--- src/rtl/mem_arb_pkg.sv ---
// Shared definitions for the fetch/data memory arbiter.
//   arb_state_e : controller FSM states
//   RW_*        : ram_rw / mem_rw encodings
//   OWNER_*     : grant owner encodings
//   lanes_of()  : byte-lane count for a given data width
package mem_arb_pkg;

  typedef enum logic [1:0] {
    IDLE  = 2'd0,
    ISSUE = 2'd1,
    WAIT  = 2'd2,
    RESP  = 2'd3
  } arb_state_e;

  localparam logic RW_READ   = 1'b0;
  localparam logic RW_WRITE  = 1'b1;

  localparam logic OWNER_IF  = 1'b0;
  localparam logic OWNER_MEM = 1'b1;

  function automatic int unsigned lanes_of(input int unsigned data_w);
    return data_w / 8;
  endfunction

endpackage

--- src/rtl/mem_arb_sel.sv ---
// Grant selector for the memory arbiter.
// Data wins by default. Fetch wins when it is the only requester, or when
// both request and data has already taken STARVE_MAX grants in a row while
// fetch was waiting.
//   clock, reset : system clock, synchronous active-high reset
//   if_req       : fetch request
//   mem_req      : data request
//   grant        : a grant is being made this cycle (updates the streak)
//   owner        : OWNER_IF / OWNER_MEM choice for this cycle (combinational)
module mem_arb_sel
  import mem_arb_pkg::*;
#(
  parameter int unsigned STARVE_MAX = 4
) (
  input  logic clock,
  input  logic reset,
  input  logic if_req,
  input  logic mem_req,
  input  logic grant,
  output logic owner
);

  localparam int unsigned SW = $clog2(STARVE_MAX + 1);
  localparam logic [SW-1:0] STREAK_CAP = SW'(STARVE_MAX);

  logic [SW-1:0] streak_q, streak_d;

  always_comb begin
    owner = OWNER_MEM;
    if (if_req && (!mem_req || (streak_q == STREAK_CAP))) begin
      owner = OWNER_IF;
    end
  end

  // Streak only grows while fetch is actually being held off; any fetch grant
  // or an uncontended data grant restarts it.
  always_comb begin
    streak_d = streak_q;
    if (grant) begin
      if ((owner == OWNER_MEM) && if_req) begin
        if (streak_q != STREAK_CAP) begin
          streak_d = streak_q + SW'(1);
        end
      end else begin
        streak_d = '0;
      end
    end
  end

  always_ff @(posedge clock) begin
    if (reset) begin
      streak_q <= '0;
    end else begin
      streak_q <= streak_d;
    end
  end

endmodule

--- src/rtl/mem_arb_ctrl.sv ---
// Fetch/data arbiter onto one single-port byte-lane RAM.
// Each access runs IDLE -> ISSUE -> WAIT (WAIT_CYC cycles) -> RESP, with a
// one-cycle ack pulse to the owner in RESP. Data accesses with no byte
// enables skip the RAM and go straight to RESP.
//   clock, reset              : system clock, synchronous active-high reset
//   if_req/if_addr            : fetch request (read-only, full word)
//   if_ack/if_rdata           : fetch completion pulse / held fetched word
//   mem_req/rw/addr/be/wdata  : data request
//   mem_ack/mem_rdata         : data completion pulse / held masked read data
//   ram_en/rw/addr/be/wdata   : RAM strobe and command (strobe only in ISSUE)
//   ram_rdata                 : RAM read data
//   busy                      : high whenever not IDLE
module mem_arb_ctrl
  import mem_arb_pkg::*;
#(
  parameter  int unsigned ADDR_W     = 32,
  parameter  int unsigned DATA_W     = 32,
  parameter  int unsigned WAIT_CYC   = 1,
  parameter  int unsigned STARVE_MAX = 4,
  localparam int unsigned LANES      = lanes_of(DATA_W)
) (
  input  logic              clock,
  input  logic              reset,
  input  logic              if_req,
  input  logic [ADDR_W-1:0] if_addr,
  output logic              if_ack,
  output logic [DATA_W-1:0] if_rdata,
  input  logic              mem_req,
  input  logic              mem_rw,
  input  logic [ADDR_W-1:0] mem_addr,
  input  logic [LANES-1:0]  mem_be,
  input  logic [DATA_W-1:0] mem_wdata,
  output logic              mem_ack,
  output logic [DATA_W-1:0] mem_rdata,
  output logic              ram_en,
  output logic              ram_rw,
  output logic [ADDR_W-1:0] ram_addr,
  output logic [LANES-1:0]  ram_be,
  output logic [DATA_W-1:0] ram_wdata,
  input  logic [DATA_W-1:0] ram_rdata,
  output logic              busy
);

  localparam logic [3:0] WAIT_INIT = 4'((WAIT_CYC > 0) ? (WAIT_CYC - 1) : 0);

  arb_state_e        state_q, state_d;
  logic              owner_q, owner_d;
  logic [ADDR_W-1:0] addr_q, addr_d;
  logic              rw_q, rw_d;
  logic [LANES-1:0]  be_q, be_d;
  logic [DATA_W-1:0] wdata_q, wdata_d;
  logic [3:0]        wcnt_q, wcnt_d;
  logic [DATA_W-1:0] if_rdata_q, if_rdata_d;
  logic [DATA_W-1:0] mem_rdata_q, mem_rdata_d;

  logic grant;
  logic sel_owner;
  logic capture;

  mem_arb_sel #(
    .STARVE_MAX (STARVE_MAX)
  ) u_sel (
    .clock   (clock),
    .reset   (reset),
    .if_req  (if_req),
    .mem_req (mem_req),
    .grant   (grant),
    .owner   (sel_owner)
  );

  always_comb begin
    state_d     = state_q;
    owner_d     = owner_q;
    addr_d      = addr_q;
    rw_d        = rw_q;
    be_d        = be_q;
    wdata_d     = wdata_q;
    wcnt_d      = wcnt_q;
    if_rdata_d  = if_rdata_q;
    mem_rdata_d = mem_rdata_q;
    grant       = 1'b0;
    capture     = 1'b0;

    unique case (state_q)
      IDLE: begin
        if (if_req || mem_req) begin
          grant   = 1'b1;
          owner_d = sel_owner;
          if (sel_owner == OWNER_IF) begin
            addr_d  = if_addr;
            rw_d    = RW_READ;
            be_d    = '1;
            wdata_d = '0;
            state_d = ISSUE;
          end else begin
            addr_d  = mem_addr;
            rw_d    = mem_rw;
            be_d    = mem_be;
            wdata_d = mem_wdata;
            if (mem_be == '0) begin
              // No lanes enabled: complete without touching the RAM.
              state_d = RESP;
              if (mem_rw == RW_READ) begin
                mem_rdata_d = '0;
              end
            end else begin
              state_d = ISSUE;
            end
          end
        end
      end
      ISSUE: begin
        if (WAIT_CYC > 0) begin
          wcnt_d  = WAIT_INIT;
          state_d = WAIT;
        end else begin
          state_d = RESP;
          capture = 1'b1;
        end
      end
      WAIT: begin
        if (wcnt_q == '0) begin
          state_d = RESP;
          capture = 1'b1;
        end else begin
          wcnt_d = wcnt_q - 4'd1;
        end
      end
      RESP: begin
        state_d = IDLE;
      end
      default: begin
        state_d = IDLE;
      end
    endcase

    if (capture && (rw_q == RW_READ)) begin
      if (owner_q == OWNER_IF) begin
        if_rdata_d = ram_rdata;
      end else begin
        for (int unsigned i = 0; i < LANES; i++) begin
          mem_rdata_d[8*i +: 8] = be_q[i] ? ram_rdata[8*i +: 8] : 8'h00;
        end
      end
    end
  end

  always_ff @(posedge clock) begin
    if (reset) begin
      state_q     <= IDLE;
      owner_q     <= OWNER_IF;
      addr_q      <= '0;
      rw_q        <= RW_READ;
      be_q        <= '0;
      wdata_q     <= '0;
      wcnt_q      <= '0;
      if_rdata_q  <= '0;
      mem_rdata_q <= '0;
    end else begin
      state_q     <= state_d;
      owner_q     <= owner_d;
      addr_q      <= addr_d;
      rw_q        <= rw_d;
      be_q        <= be_d;
      wdata_q     <= wdata_d;
      wcnt_q      <= wcnt_d;
      if_rdata_q  <= if_rdata_d;
      mem_rdata_q <= mem_rdata_d;
    end
  end

  assign ram_en    = (state_q == ISSUE);
  assign ram_rw    = rw_q;
  assign ram_addr  = addr_q;
  assign ram_be    = be_q;
  assign ram_wdata = wdata_q;
  assign if_ack    = (state_q == RESP) && (owner_q == OWNER_IF);
  assign mem_ack   = (state_q == RESP) && (owner_q == OWNER_MEM);
  assign if_rdata  = if_rdata_q;
  assign mem_rdata = mem_rdata_q;
  assign busy      = (state_q != IDLE);

endmodule
--- config.mk ---
export PLATFORM = ihp-sg13g2
export DESIGN_NAME = mem_arb_ctrl
export DESIGN_NICKNAME = d
export VERILOG_FILES = /design/src/rtl/mem_arb_pkg.sv /design/src/rtl/mem_arb_sel.sv /design/src/rtl/mem_arb_ctrl.sv
export SDC_FILE = /design/constraint.sdc
export NUM_CORES = 1
export LEC_CHECK = 0
export ABC_AREA = 1
export BUFFER_PORTS_ARGS = -buffer_cell sg13g2_buf_1
export CAP_MARGIN = 20
export CORE_MARGIN = 24
export CORE_UTILIZATION = 50
export DETAILED_ROUTE_END_ITERATION = 7
export GPL_ROUTABILITY_DRIVEN = 0
export GPL_TIMING_DRIVEN = 0
export PLACE_DENSITY = 0.8
export SLEW_MARGIN = 40
export SYNTH_ARGS = -nofsm -noshare
export SYNTH_HDL_FRONTEND = slang
export SYNTH_SLANG_ARGS = --single-unit
export TNS_END_PERCENT = 5
--- constraint.sdc ---
create_clock -name clock -period 1.3 [get_ports clock]
set_input_delay 0.195 -clock clock [delete_from_list [all_inputs] [get_ports clock]]
set_output_delay 0.195 -clock clock [all_outputs]
set_load 0.01 [all_outputs]
-- Word level (Yosys, flattened, before mapping)
Index checks and enable logic that the tools add are counted.
- flip-flop bits (word level): 143
- latch bits: 0
- memory bits (writable): 0
- bits in read-only memories: 0
- input port bits: 137
- output and inout bits: 137
- word-level logic and storage cells: 70
- memories kept: 0
- add/subtract/negate cells: 2
- multiply operators: 0
- divide/modulo/power cells: 0
- $lt $le $gt $ge: 0
- eq/ne operators: 9
- shifts and indexed selects: 0
- multiplexer cells: 29
- bitwise operators: 2
- reductions and logical operators: 18
- operator list (kind ; count):
    $mux 32 ; 9
    $mux 8 ; 4
    $reduce_and 2->1 ; 5
    $logic_not 4->1 ; 2
    $mux 2 ; 4
    $mux 4 ; 2
    $ne 2x2->1 const B ; 4
    $pmux 2 s4 ; 1
    $pmux 4 s2 ; 1
    $mux 1 ; 6
    $mux 3 ; 2
    $logic_and 1x1->1 ; 5
    $eq 2x2->1 const B ; 2
    $reduce_bool 2->1 ; 2
    $sub 4x1->4 const B ; 1
    $add 3x1->3 const B ; 1
    $eq 3x3->1 const B ; 1
    $ne 3x3->1 const B ; 1
    $eq 2x1->1 const B ; 1
    $logic_not 2->1 ; 1
    $logic_or 1x1->1 ; 2
    $not 1->1 ; 2
    $logic_not 1->1 ; 1

-- Logic depth before layout (Yosys ltp)
Gate-level depths: netlist (run 1).
- depth after elaboration: 8
- gate-level depth with buffers: 11
- mapped depth without buffers: 8

-- Hierarchy
From an unflattened synthesis (run 1), not the netlist that was laid out.
- cell total of the unflattened synthesis: 745
- area total of the unflattened synthesis: 12474.5 µm²
- modules (own cells, without submodules) (module ; times used ; cells an instance ; area an instance (µm²) ; seq. area each (µm²)):
    mem_arb_ctrl ; 1 ; 719 ; 12129.8 ; 6858.4
    mem_arb_sel ; 1 ; 26 ; 344.7 ; 147.0

-- Worst setup path before layout (run 1)
OpenSTA, ideal clock, no wires.
- path type: flip-flop to flip-flop
- from: register state_q[1]
- to: register mem_rdata_q[0], in the netlist mem_rdata[0]
- library setup time: 126 ps
- arrival: 846 ps
- required time: 1174 ps
- slack: 328 ps
- cell stages (with the launch flop): 9
- buffers on the path: 2
- clock period less this slack: 972 ps
- cells stage by stage: dfrbpq_1 inv_4 nor2_2 nand2b_1 nor3_2 buf_8 buf_16 nand3_1 a21oi_1
- cells in the longest elaborated chain, start to end: 4
- elaborated cells on any way between the ends: 7
- classes of those cells: eq/ne: 1; mux: 4; reduce/logical: 2
- ends and longest elaborated chain (what ; RTL line ; RTL):
    from (decl) ; mem_arb_ctrl.sv:46 ; arb_state_e state_q, state_d;
    from (signal assigned) ; mem_arb_ctrl.sv:160 ; state_q <= state_d;
    $logic_not 2->1 / $eq 2x2->1 (equally long branches) ; mem_arb_ctrl.sv:84 ; unique case (state_q)
    $mux 32 / $mux 1 (equally long branches) ; mem_arb_ctrl.sv:84 ;
    $mux 32 / $logic_and 1x1->1 (equally long branches) ; mem_arb_ctrl.sv:138, mem_arb_ctrl.sv:137 ;
    $mux 32 (*) ; mem_arb_ctrl.sv:137 ; if (capture && (rw_q == RW_READ)) begin
    to (signal assigned) ; mem_arb_ctrl.sv:168 ; mem_rdata_q <= mem_rdata_d;
    to (decl) ; mem_arb_ctrl.sv:54 ; logic [DATA_W-1:0] mem_rdata_q, mem_rdata_d;
Every way passes the cells marked *; elsewhere a longest branch is shown, timed or not.
A chain may end at the register's enable or synchronous reset.

-- Worst setup path after layout (run 1)
- from: register u_sel.streak_q[0]
- to: register wdata_q[11], in the netlist ram_wdata[11]
- cells in the longest elaborated chain, start to end: 4
- ends and longest elaborated chain (what ; RTL line ; RTL):
    from (decl) ; mem_arb_sel.sv:26 ; logic [SW-1:0] streak_q, streak_d;
    from (signal assigned) ; mem_arb_sel.sv:54 ; streak_q <= streak_d;
    $eq 3x3->1 ; mem_arb_sel.sv:30 ; if (if_req && (!mem_req || (streak_q == STREAK_CAP))) begin
    $logic_or 1x1->1 ; mem_arb_sel.sv:30 ;
    $logic_and 1x1->1 ; mem_arb_sel.sv:30 ;
    $mux 32 ; mem_arb_ctrl.sv:89 ; if (sel_owner == OWNER_IF) begin
    to (signal assigned) ; mem_arb_ctrl.sv:165 ; wdata_q <= wdata_d;
    to (decl) ; mem_arb_ctrl.sv:51 ; logic [DATA_W-1:0] wdata_q, wdata_d;
No other way between the ends.

==> parameters.txt, run 1 <==
Parameter                              Value

Synthesis
  Number of different library cells in the post-synthesis netlist ... 27
  Sequential cell area fraction in the yosys report ... 57.88%
  Cell types with the highest counts after synthesis ... sg13g2_dfrbpq_1, sg13g2_a21oi_1, sg13g2_nand2_1
  Flop and latch count out of synthesis ... 143
  Most area-consuming cells after synthesis ... sg13g2_dfrbpq_1, sg13g2_a21oi_1, sg13g2_o21ai_1
  Library cell with the highest instance count after synthesis ... sg13g2_dfrbpq_1
  Synthesized area ... 0.01210 sq mm
  Number of instances in the synthesized netlist ... 700
  Yosys top cell by area ... sg13g2_dfrbpq_1
  Post-Synthesis Mean Instance Area ... 17.29 sq um
  Post-synth top area share ... 57.88%
  Dominant register cell in the synthesized netlist ... sg13g2_dfrbpq_1
  Synthesis Warnings ... 1

Routing
  Count of vias placed by the detailed router ... slightly above 7000
  Number of design-rule violations left by the first detailed-router iteration ... 602
  Mean routed wirelength per cell ... 30.01 um
  Post-Route WL ... between 30000 and 40000 um
  Number of nets still failing antenna checks after routing ... 0
  Count of TritonRoute iterations in the first routing pass ... 5
  Via density per instance ... approximately 5.6
  DR DRC count ... 0

Clocking
  Buffer levels on the longest clock path ... 3
  Clk Latency, worst-skew pair ... 0.37 ns
  Sinks on Clock Net ... between 100 and 150
  Clock root buffer ... sg13g2_buf_8
  Clk pin slew, worst setup/hold paths ... 0.03 ns
  Clock buffers created by TritonCTS ... 49
  Clock tree from TritonCTS ... done
  H-tree depth reported by CTS ... 5

Final layout
  Syn-to-layout area delta ... 49.92%
  Cell area after layout ... between 0.015 and 0.02 sq mm
  Final #Nets ... 1412
  Fraction of layout cells with a size suffix above 1 ... 9.938%
  # diodes ... 0

STA
  Pins over their fanout limit ... 1
  Number of pins with negative max-slew slack in the final report ... 0
  Final Critical Period ... approximately 1.2 ns
  Setup Viol. Count Final ... 0
  Worst rel slew slack ... roughly nine tenths
  Achievable Freq ... 812.5 MHz
  Post-route clock period utilization ... 94.67%
  Final hold viol count ... 0
  Hold Slack ... 0.01029 ns
  TNS Setup ... 0 ns
  Tightest Pin Transition ... 0.2383 ns
  Setup repair after global routing missed its margin ... yes
  Clock tree skew after final layout ... 0.008207 ns

Floorplan
  Overall die height ... 203.6 um
  Core Rows ... 40
  Num tapcells ... 0
  Width of the die ... between 200 and 250 um
  Starting density of the core ... between 50% and 60%
  Die Outline Area ... approximately 0.041 sq mm
  Core area ... 0.02351 sq mm
  I/O pin count ... about 270

Power and ir drop
  Largest voltage drop on the vdd net ... 8.645 mV
  Leak pwr ... approximately 480 nW
  Power per unit of standard cell area ... 726.8 mW/mm^2

Worst hold path
  Type of the most critical hold path ... in -> reg
  Cell depth of the worst hold path ... 3
  Worst min-delay path endpoint ... ram_addr[0]
  Worst min-delay path startpoint ... if_addr[0]

Critical path
  Worst-path maximum fanout ... 8
  Critical Path AT ... around 1.5 ns
  Setup slack on the worst flop-to-flop path ... about 0.07 ns
  Startpoint types ... flop
  Depth of the most critical reg-to-reg path ... 13
  Reg2reg start ... u_sel.streak_q[0]
  Required time worst endpoint ... 1.54 ns
  CP Capture Type ... flop
  Worst reg2reg endpoint ... ram_wdata[11]
  Category of the most critical setup path ... reg -> reg

Status
  Run status ... finished, violations left
  Violations in the final reports ... max-fanout violations

Placed design
  HPWL after detailed placement ... 28730 um
  Count of buffers from port buffering ... approximately 270
  Placed standard-cell area ... 0.01552 sq mm

Run
  Maxcap violations ... 0

GRT
  Antenna violations before repair ... 0
  Sum of overflow across all layers after global routing ... 0
  Total routing usage reported by global routing ... between 10% and 20%
  Via count of the first global-routing pass ... 7159
  Global-route wire length before repair ... 55330 um
  Maximum number of pins on one net before global-route repair ... 17
## per-layer routing
layer   up-vias  routed length, um  track usage [%]
Metal4       11               2334           0.3173
Metal2     3308              19320            30.09
Metal5        -                126                0
Metal1     3514                  -                -
Metal3      333              16880            18.97
## worst max path at each step
stage	endpoint	startpoint	slack [ns]
floorplan	mem_rdata[0]	state_q[1]	0.33
global placement	mem_rdata[27]	mem_req	0.19
detailed placement	mem_rdata[6]	wcnt_q[0]	-0.35
CTS	mem_rdata[2]	u_sel.streak_q[0]	-0.01
global route	if_rdata[13]	state_q[1]	-0.04
finish	ram_wdata[11]	u_sel.streak_q[0]	0.07
## power breakdown
part	switching [mW]	internal, mW
clock network	1.61	3.68
logic	0.825	0.585
registers	0.116	6.37
## cells in the final DEF (no fill, tap or decap)
master and count:
sg13g2_and2_1 1, sg13g2_buf_4 22, sg13g2_nand2b_1 3, sg13g2_dfrbpq_2 5, sg13g2_buf_1 336, sg13g2_nor3_1 7, sg13g2_nand2_1 70, sg13g2_dfrbpq_1 138
sg13g2_buf_8 50, sg13g2_a22oi_1 33, sg13g2_inv_4 4, sg13g2_o21ai_1 69, sg13g2_tiehi 143, sg13g2_dlygate4sd3_1 44, sg13g2_a21oi_2 2, sg13g2_nor2b_1 33
sg13g2_buf_2 17, sg13g2_a21oi_1 138, sg13g2_nand2_2 3, sg13g2_nor2_2 2, sg13g2_nand4_1 1, sg13g2_inv_1 60, sg13g2_nand3b_1 1, sg13g2_buf_16 21
sg13g2_nand3_1 39, sg13g2_nor2_1 43, sg13g2_nor3_2 2, sg13g2_nor4_1 1
## timing repair
action | in CTS | in global routing
hold buffers | 40 | 4
setup endpoints to repair | 92 | 102
pin swaps | 2 | 6
endpoints found under the hold margin | 40 | 4
gates resized for setup | 30 | 29
setup buffers | 1 | 8
## registers in the layout (all words and copies together) (netlist names)
name	count
ram_be	4
if_rdata	32
ram_wdata	32
mem_rdata	32
ram_rw	1
wcnt_q	4
ram_addr	32
state_q	2
owner_q	1
u_sel.streak_q	3
## layout make-up
class	instances	area [sq um]
clock buffers	49	1504
flip-flops and latches	143	7014
multi-input cells	448	3961
fillers	978	5369
plain buffers	59	887.2
tie cells	143	1038
inverters	49	288.5
clock inverters	15	81.65
repair buffers	382	3371
## per-stage QoR
stage / util (%) / setup WS, ns / power [mW] / cells
after global placement: 64.25 / 0.1890 / 7.603 / 1114
after global routing: 77.17 / -0.04133 / 13.59 / 1288
after CTS: 76.01 / -0.01080 / 13.10 / 1276
after floorplan: - / 0.3282 / 7.132 / 842
final: 77.17 / 0.06928 / 13.19 / 1288
after detailed placement: 66.01 / -0.3500 / 7.713 / 1171
## cells by family after synthesis
| kind of cell | Yosys count | synth area share, % |
|---|---|---|
| other | 1 | 0.05997 |
| flip-flops | 143 | 57.88 |
| AO/OA/AOI/OAI | 242 | 18.67 |
| buffers and inverters | 108 | 9.415 |
| AND/OR/NAND/NOR | 206 | 13.97 |
## critical path, stage by stage, from the launching register on
cell and delay, ns:
sg13g2_dfrbpq_2 0.19, sg13g2_nor2_1 0.06, sg13g2_nand2_1 0.06, sg13g2_nand2_2 0.04, sg13g2_nand2_1 0.07, sg13g2_buf_8 0.10
sg13g2_inv_4 0.05, sg13g2_nor2_2 0.04, sg13g2_buf_8 0.08, sg13g2_buf_8 0.08, sg13g2_buf_8 0.08, sg13g2_buf_4 0.09
sg13g2_a22oi_1 0.09, sg13g2_nor2_1 0.06
No activity file was read; power rests on OpenSTA's default activity.
==> run 2, diff against run 1 <==
- clock period: 1.3 -> 1.4 ns (I/O delays scaled with it)
==> parameters.txt, run 2 (synthesized netlist as in run 1, its figures left out) <==
Parameter                              Value

GRT
  Sum of overflow across all layers after global routing ... 0 (unchanged)
  Via count of the first global-routing pass ... 6934 (-3.1%)
  Global-route wire length before repair ... 51960 um (-6.1%)
  Maximum number of pins on one net before global-route repair ... 17 (unchanged)
  Antenna violations before repair ... 0 (unchanged)
  Total routing usage reported by global routing ... 11.30% (-0.73 points)

Final layout
  # diodes ... 0 (unchanged)
  Fraction of layout cells with a size suffix above 1 ... 9.149% (-0.79 points)
  Cell area after layout ... 0.01736 sq mm (-4.3%)
  Final #Nets ... 1370 (-3.0%)
  Leading cell type in the layout, fill and taps excluded ... sg13g2_buf_1
  Area taken by flip-flops and latches ... 0.007009 sq mm (about the same)
  Most frequent cells in the layout ... sg13g2_buf_1, sg13g2_tiehi, sg13g2_dfrbpq_1
  Post-layout util ... 73.81% (-3.4 points)
  Syn-to-layout area delta ... 43.40%
  Number of non-filler instances in the completed layout ... 1246 (-3.3%)
  Multi-input logic area ... 0.003952 sq mm (-0.23%)
  Filler Cells Inserted ... 1073 (+9.7%)

STA
  Achievable Freq ... 764.0 MHz (-6.0%)
  Tightest Pin Transition ... 0.2399 ns (+0.001523 ns)
  Final hold viol count ... 0 (unchanged)
  Clock tree skew after final layout ... 0.007457 ns (-0.0007500 ns)
  Worst rel slew slack ... 90.43% (about the same)
  Number of pins with negative max-slew slack in the final report ... 0 (unchanged)
  Post-route clock period utilization ... 93.50% (-1.2 points)
  Setup Viol. Count Final ... 0 (unchanged)
  Worst setup slack after layout ... 0.09101 ns (+0.02174 ns)
  Setup repair after global routing missed its margin ... yes
  Final Critical Period ... 1.309 ns (+0.07826 ns)
  Pins over their fanout limit ... 1 (unchanged)

Power and ir drop
  Logic gate share of total power ... 9.7% (-1.0 points)
  Sequential share of power ... 49.7% (+0.5 points)
  Switching Share ... 19.13% (-0.24 points)
  Total power of the final layout ... 12.09 mW (-8.3%)
  Largest voltage drop on the vdd net ... 12.59 mV (+46%)
  Share of total power in the clock network ... 40.6% (+0.5 points)
  Sw power ... 2.313 mW (-9.4%)
  Int Pwr ... 9.780 mW (-8.0%)
  Leak pwr ... 505.1 nW (+4.7%)
  Power per unit of standard cell area ... 696.7 mW/mm^2 (-4.1%)

Clocking
  Clock tree from TritonCTS ... done
  Clock buffers created by TritonCTS ... 49 (unchanged)
  Clk Latency, worst-skew pair ... 0.37 ns (about the same)
  Buffer levels on the longest clock path ... 3 (unchanged)
  Sinks on Clock Net ... 143 (unchanged)
  Clock root buffer ... sg13g2_buf_8
  H-tree depth reported by CTS ... 5 (unchanged)
  Clk pin slew, worst setup/hold paths ... 0.03 ns (about the same)

Placed design
  Count of buffers from port buffering ... 272 (unchanged)
  Placed standard-cell area ... 0.01552 sq mm (unchanged)
  Worst-case setup slack after placement ... -0.2500 ns (+0.1000 ns)
  HPWL after detailed placement ... 28730 um (unchanged)
  Number of cells after detailed placement ... 1171 (unchanged)

Critical path
  CP Capture Type ... flop
  Cell with the largest stage delay on the worst path ... sg13g2_dfrbpq_1
  Category of the most critical setup path ... reg -> reg
  Sequence of cells on the critical path ... inv_4 > nor2_2 > nand2b_1 > nor3_2 > buf_8 > buf_8 > buf_16 > buf_2 > nand3_1 > a21oi_1
  Worst-path maximum fanout ... 8 (unchanged)
  Startpoint types ... flop
  Required time worst endpoint ... 1.64 ns (+0.10 ns)
  Cell seen most often among critical-path stages ... sg13g2_buf_8
  CP max stage delay ... 0.20 ns (about the same)
  Critical Path AT ... 1.55 ns (+0.08 ns)

Floorplan
  Core area ... 0.02351 sq mm (unchanged)
  Num tapcells ... 0 (unchanged)
  Core Rows ... 40 (unchanged)
  Die Outline Area ... 0.04145 sq mm (unchanged)
  Overall die height ... 203.6 um (unchanged)
  Starting density of the core ... 51.47% (unchanged)
  Width of the die ... 203.6 um (unchanged)
  I/O pin count ... 274 (unchanged)

Routing
  Count of TritonRoute iterations in the first routing pass ... 7 (+2)
  Number of nets still failing antenna checks after routing ... 0 (unchanged)
  Post-Route WL ... 35700 um (-7.6%)
  DR DRC count ... 0 (unchanged)
  Via density per instance ... 5.360 (-3.7%)
  Number of design-rule violations left by the first detailed-router iteration ... 404 (-33%)
  Mean routed wirelength per cell ... 28.65 um (-4.5%)
  Count of vias placed by the detailed router ... 6678 (-6.8%)

Run
  Maxcap violations ... 0 (unchanged)

Status
  Run status ... finished, violations left
  Violations in the final reports ... max-fanout violations

Worst hold path
  Type of the most critical hold path ... in -> reg
[run 2: cell type report]
cell class	count	area share, %
inverter	49	1.641
timing repair buffer	340	15.12
clock inverter	15	0.4704
sequential	143	40.38
multi-input combinational	448	22.77
buffer	59	4.976
clock buffer	49	8.666
tie	143	5.979
[run 2: timing repair]
action                                  in CTS  in global routing
cloned                                       0                  0
pin swaps                                    1                  3
hold buffers                                 3                  6
endpoints found under the setup margin      90                 61
hold endpoints to repair                     3                  6
setup buffers                                0                  2
gates resized for setup                     15                 11
[run 2: routing by layer]
metal	track usage, %	vias to the layer above	wire length, um	share of wire, %
Metal5	0	-	27	0.076
Metal4	0.1904	5	1266	3.5
Metal3	18.74	185	16640	47
Metal2	27.18	3065	17770	50
Metal1	-	3423	-	-
[run 2: worst max-delay path, delay by kind of cell, from the launching register on]
kind	cells	cell delay (ns)
compound gates	1	0.10
buf+inv	5	0.45
flops	1	0.20
simple gates	4	0.40
[run 2: final timing paths]
check / startpoint / to / slack (ns) / cells past startpoint
worst max-delay path: state_q[1] / mem_rdata[3] / 0.09 / 10
worst min-delay path: if_addr[13] / ram_addr[13] / 0.02 / 3
worst max register to register: state_q[1] / mem_rdata[3] / 0.09 / 10
worst min register to register: if_rdata[17] / if_rdata[17] / 0.28 / 2
[run 2: power groups by stage]
| stage | logic, mW | registers (mW) | clock network, mW |
|---|---|---|---|
| 3_5_place_dp | 1.11 | 6.06 | 0 |
| 4_1_cts | 1.13 | 6.01 | 4.93 |
| 6_report | 1.17 | 6.02 | 4.91 |
| 3_3_place_gp | 1.01 | 6.05 | 0 |
| 5_1_grt | 1.29 | 6.03 | 5.15 |
| 2_1_floorplan | 0.530 | 6.09 | 0 |
[run 2: per-stage QoR]
step / hold WS (ns) / setup TNS (ns)
after floorplan: 0.2693 / 0
after global placement: 0.2740 / 0
after detailed placement: 0.2781 / -9.136
after CTS: 0.0006566 / 0
after global routing: 0.0009658 / -0.02832
final: 0.01737 / 0
==> run 3, diff against run 2 <==
- CORE_UTILIZATION: 50 -> 51
- PLACE_DENSITY: 0.8 -> 0.81
- RECOVER_POWER: unset -> 100
- SYNTH_HIERARCHICAL: unset -> 1
==> parameters.txt, run 3 <==
Parameter                              Value

STA
  Clock tree skew after final layout ... 0.007457 ns (+0.0000003900 ns)
  Achievable Freq ... 767.2 MHz (+0.43%)
  TNS Setup ... 0 ns (unchanged)
  Tightest Pin Transition ... 0.2999 ns (+0.06001 ns)
  Setup Viol. Count Final ... 0 (unchanged)
  Final Critical Period ... 1.303 ns (-0.005573 ns)
  Worst rel slew slack ... 88.04% (-2.4 points)
  Final hold viol count ... 0 (unchanged)
  Hold Slack ... 0.02482 ns (+0.007450 ns)
  Number of pins with negative max-slew slack in the final report ... 0 (unchanged)
  Post-route clock period utilization ... 93.10% (-0.40 points)
  Pins over their fanout limit ... 1 (unchanged)

Run
  Maxcap violations ... 0 (unchanged)

Critical path
  Category of the most critical setup path ... reg -> reg
  Worst reg2reg endpoint ... mem_rdata[20]
  Setup slack on the worst flop-to-flop path ... 0.1 ns (about the same)
  Crit path buffers/inverters ... 4 (-1)
  Required time worst endpoint ... 1.64 ns (about the same)
  Worst-path maximum fanout ... 8 (unchanged)
  Family with the most delay on the worst path ... simple AND/OR/NAND/NOR gates
  Cell with the largest stage delay on the worst path ... sg13g2_dfrbpq_1
  CP Capture Type ... flop
  Cell seen most often among critical-path stages ... sg13g2_buf_8
  Critical Path AT ... 1.54 ns (about the same)
  Startpoint types ... flop
  Reg2reg start ... wcnt_q[0]
  Sequence of cells on the critical path ... nor2_2 > nand3_1 > nor3_2 > buf_8 > inv_4 > buf_8 > buf_1 > nand2_2 > a21oi_2
  CP max stage delay ... 0.19 ns (about the same)
  Depth of the most critical reg-to-reg path ... 9 (-1)

Status
  Run status ... finished, violations left
  Violations in the final reports ... max-fanout violations

Power and ir drop
  Leak pwr ... 480.8 nW (-4.8%)
  Sw power ... 2.280 mW (-1.4%)
  Largest voltage drop on the vdd net ... 33.35 mV (+160%)
  Switching Share ... 19.05% (-0.076 points)
  Power per unit of standard cell area ... 673.5 mW/mm^2 (-3.3%)
  Int Pwr ... 9.689 mW (-0.93%)
  Logic gate share of total power ... 9.2% (-0.5 points)
  Sequential share of power ... 49.8% (about the same)
  Share of total power in the clock network ... 41.1% (+0.5 points)

GRT
  Via count of the first global-routing pass ... 7106 (+2.5%)
  Sum of overflow across all layers after global routing ... 0 (unchanged)
  Total routing usage reported by global routing ... 11.15% (-0.15 points)
  Global-route wire length before repair ... 51990 um (about the same)
  Maximum number of pins on one net before global-route repair ... 17 (unchanged)
  Antenna violations before repair ... 0 (unchanged)

Routing
  Number of nets still failing antenna checks after routing ... 0 (unchanged)
  Metal4 wire length ... 1203 um (-5.0%)
  WL Metal3 ... 15890 um (-4.5%)
  Mean routed wirelength per cell ... 26.96 um (-5.9%)
  Via density per instance ... 5.282 (-1.5%)
  Metal2 wire length ... 17770 um (about the same)
  Count of TritonRoute iterations in the first routing pass ... 5 (-2)
  DR DRC count ... 0 (unchanged)
  Count of vias placed by the detailed router ... 6829 (+2.3%)
  Post-Route WL ... 34860 um (-2.4%)
  Number of design-rule violations left by the first detailed-router iteration ... 318 (-21%)

Worst hold path
  Type of the most critical hold path ... in -> reg
  Worst min-delay path startpoint ... mem_wdata[16]
  Cell depth of the worst hold path ... 3 (unchanged)
  Worst min-delay path endpoint ... ram_wdata[16]

Floorplan
  Overall die height ... 204.4 um (+0.40%)
  I/O pin count ... 274 (unchanged)
  Core area ... 0.02359 sq mm (+0.31%)
  Width of the die ... 204.4 um (+0.40%)
  Num tapcells ... 0 (unchanged)
  Starting density of the core ... 52.89% (+1.4 points)
  Core Rows ... 40 (unchanged)
  Die Outline Area ... 0.04178 sq mm (+0.80%)

Synthesis
  Library cell with the highest instance count after synthesis ... sg13g2_dfrbpq_1
  Post-synth top area share ... 56.16% (-1.7 points)
  Flop and latch count out of synthesis ... 143 (unchanged)
  Synthesized area ... 0.01248 sq mm (+3.1%)
  Sequential cell area fraction in the yosys report ... 56.16% (-1.7 points)
  Number of instances in the synthesized netlist ... 745 (+6.4%)
  Synthesis Warnings ... 4 (+3)
  Number of different library cells in the post-synthesis netlist ... 28 (+3.7%)
  Post-Synthesis Mean Instance Area ... 16.75 sq um (-3.2%)
  Yosys top cell by area ... sg13g2_dfrbpq_1
  Cell types with the highest counts after synthesis ... sg13g2_dfrbpq_1, sg13g2_a21oi_1, sg13g2_nand3_1
  Most area-consuming cells after synthesis ... sg13g2_dfrbpq_1, sg13g2_a21oi_1, sg13g2_nand3_1
  Dominant register cell in the synthesized netlist ... sg13g2_dfrbpq_1

Clocking
  H-tree depth reported by CTS ... 5 (unchanged)
  Sinks on Clock Net ... 143 (unchanged)
  Clk Latency, worst-skew pair ... 0.37 ns (about the same)
  Buffer levels on the longest clock path ... 3 (unchanged)
  Clock tree from TritonCTS ... done
  Clk pin slew, worst setup/hold paths ... 0.02 ns (about the same)
  Clock root buffer ... sg13g2_buf_8
  Clock buffers created by TritonCTS ... 49 (unchanged)

Placed design
  Count of buffers from port buffering ... 273 (+0.37%)
  HPWL after detailed placement ... 28670 um (-0.22%)

Final layout
  Syn-to-layout area delta ... 42.45%
  Post-layout util ... 75.35% (+1.5 points)
  # diodes ... 0 (unchanged)
  Final #Nets ... 1417 (+3.4%)
  Most frequent cells in the layout ... sg13g2_buf_1, sg13g2_tiehi, sg13g2_dfrbpq_1
  Leading cell type in the layout, fill and taps excluded ... sg13g2_buf_1
  Fraction of layout cells with a size suffix above 1 ... 13.38% (+4.2 points)
[run 3: layout make-up]
| type | instances | area [sq um] |
|---|---|---|
| Tie cell | 143 | 1038 |
| Clock buffer | 49 | 1504 |
| Fill cell | 1060 | 5815 |
| Inverter | 51 | 295.7 |
| Sequential cell | 143 | 7011 |
| Timing Repair Buffer | 343 | 2662 |
| Multi-Input combinational cell | 486 | 4572 |
| Buffer | 63 | 607.8 |
| Clock inverter | 15 | 81.65 |
[run 3: cell families (layout without fill, tap and decap cells)]
logic type / count (synthesis) / in the layout / share of synthesized area (%)
AOI/OAI and AO/OA: 238 / 238 / 19.10
other: 2 / 143 / 0.1164
and+or+nand+nor: 247 / 247 / 17.32
xor gates and xnor gates: 1 / 1 / 0.1164
buffers and inverters: 114 / 521 / 7.185
DFF: 143 / 143 / 56.16
[run 3: timing repair]
action                                  in CTS  in global routing
hold buffers                                 2                  1
setup buffers                                3                  1
endpoints found under the hold margin        2                  1
pin swaps                                    3                  3
gates resized for setup                     20                 26
endpoints found under the setup margin      91                 91
[run 3: how the worst max path moves through the flow]
stage,start,to,slack [ns],cells after the start
floorplan,u_sel/streak_q[0],mem_rdata[18],0.24,12
global placement,u_sel/streak_q[0],mem_rdata[20],-0.13,12
detailed placement,if_req,u_sel/streak_q[2],-0.32,13
CTS,owner_q,mem_ack,-0.0002,5
global route,u_sel/streak_q[1],mem_rdata[25],-0.007,14
finish,wcnt_q[0],mem_rdata[20],0.1,9
[run 3: routing by layer]
metal | vias to the layer above | GRT usage [%] | share of wire [%]
Metal2 | 3046 | 27.15 | 51
Metal3 | 190 | 18.22 | 46
Metal4 | 0 | 0.2105 | 3.5
Metal1 | 3593 | - | -
Metal5 | - | 0 | 0
[run 3: power groups by stage]
stage	sequential, mW	clock, mW	combinational [mW]
after global routing	5.97	5.17	1.22
after floorplan	6.03	0	0.501
after detailed placement	5.99	0	1.05
after global placement	5.98	0	0.955
after CTS	5.95	4.96	1.08
final	5.96	4.91	1.10
[run 3: worst register-to-register path: stages, from the launching register on]
cell	delay [ns]
sg13g2_dfrbpq_1	0.19
sg13g2_nor2_2	0.09
sg13g2_nand3_1	0.16
sg13g2_nor3_2	0.14
sg13g2_buf_8	0.12
sg13g2_inv_4	0.05
sg13g2_buf_8	0.08
sg13g2_buf_1	0.19
sg13g2_nand2_2	0.09
sg13g2_a21oi_2	0.07
[run 3: per-stage QoR]
| step | instances | area (sq um) | total power [mW] | setup WS [ns] |
|---|---|---|---|---|
| 2_1_floorplan | 886 | 13500 | 6.530 | 0.2440 |
| 3_3_place_gp | 1159 | 15480 | 6.938 | -0.1285 |
| 3_5_place_dp | 1222 | 15940 | 7.044 | -0.3211 |
| 4_1_cts | 1291 | 17670 | 11.99 | -0.0001855 |
| 5_1_grt | 1293 | 17770 | 12.37 | -0.006616 |
| 6_report | 1293 | 17770 | 11.97 | 0.09659 |
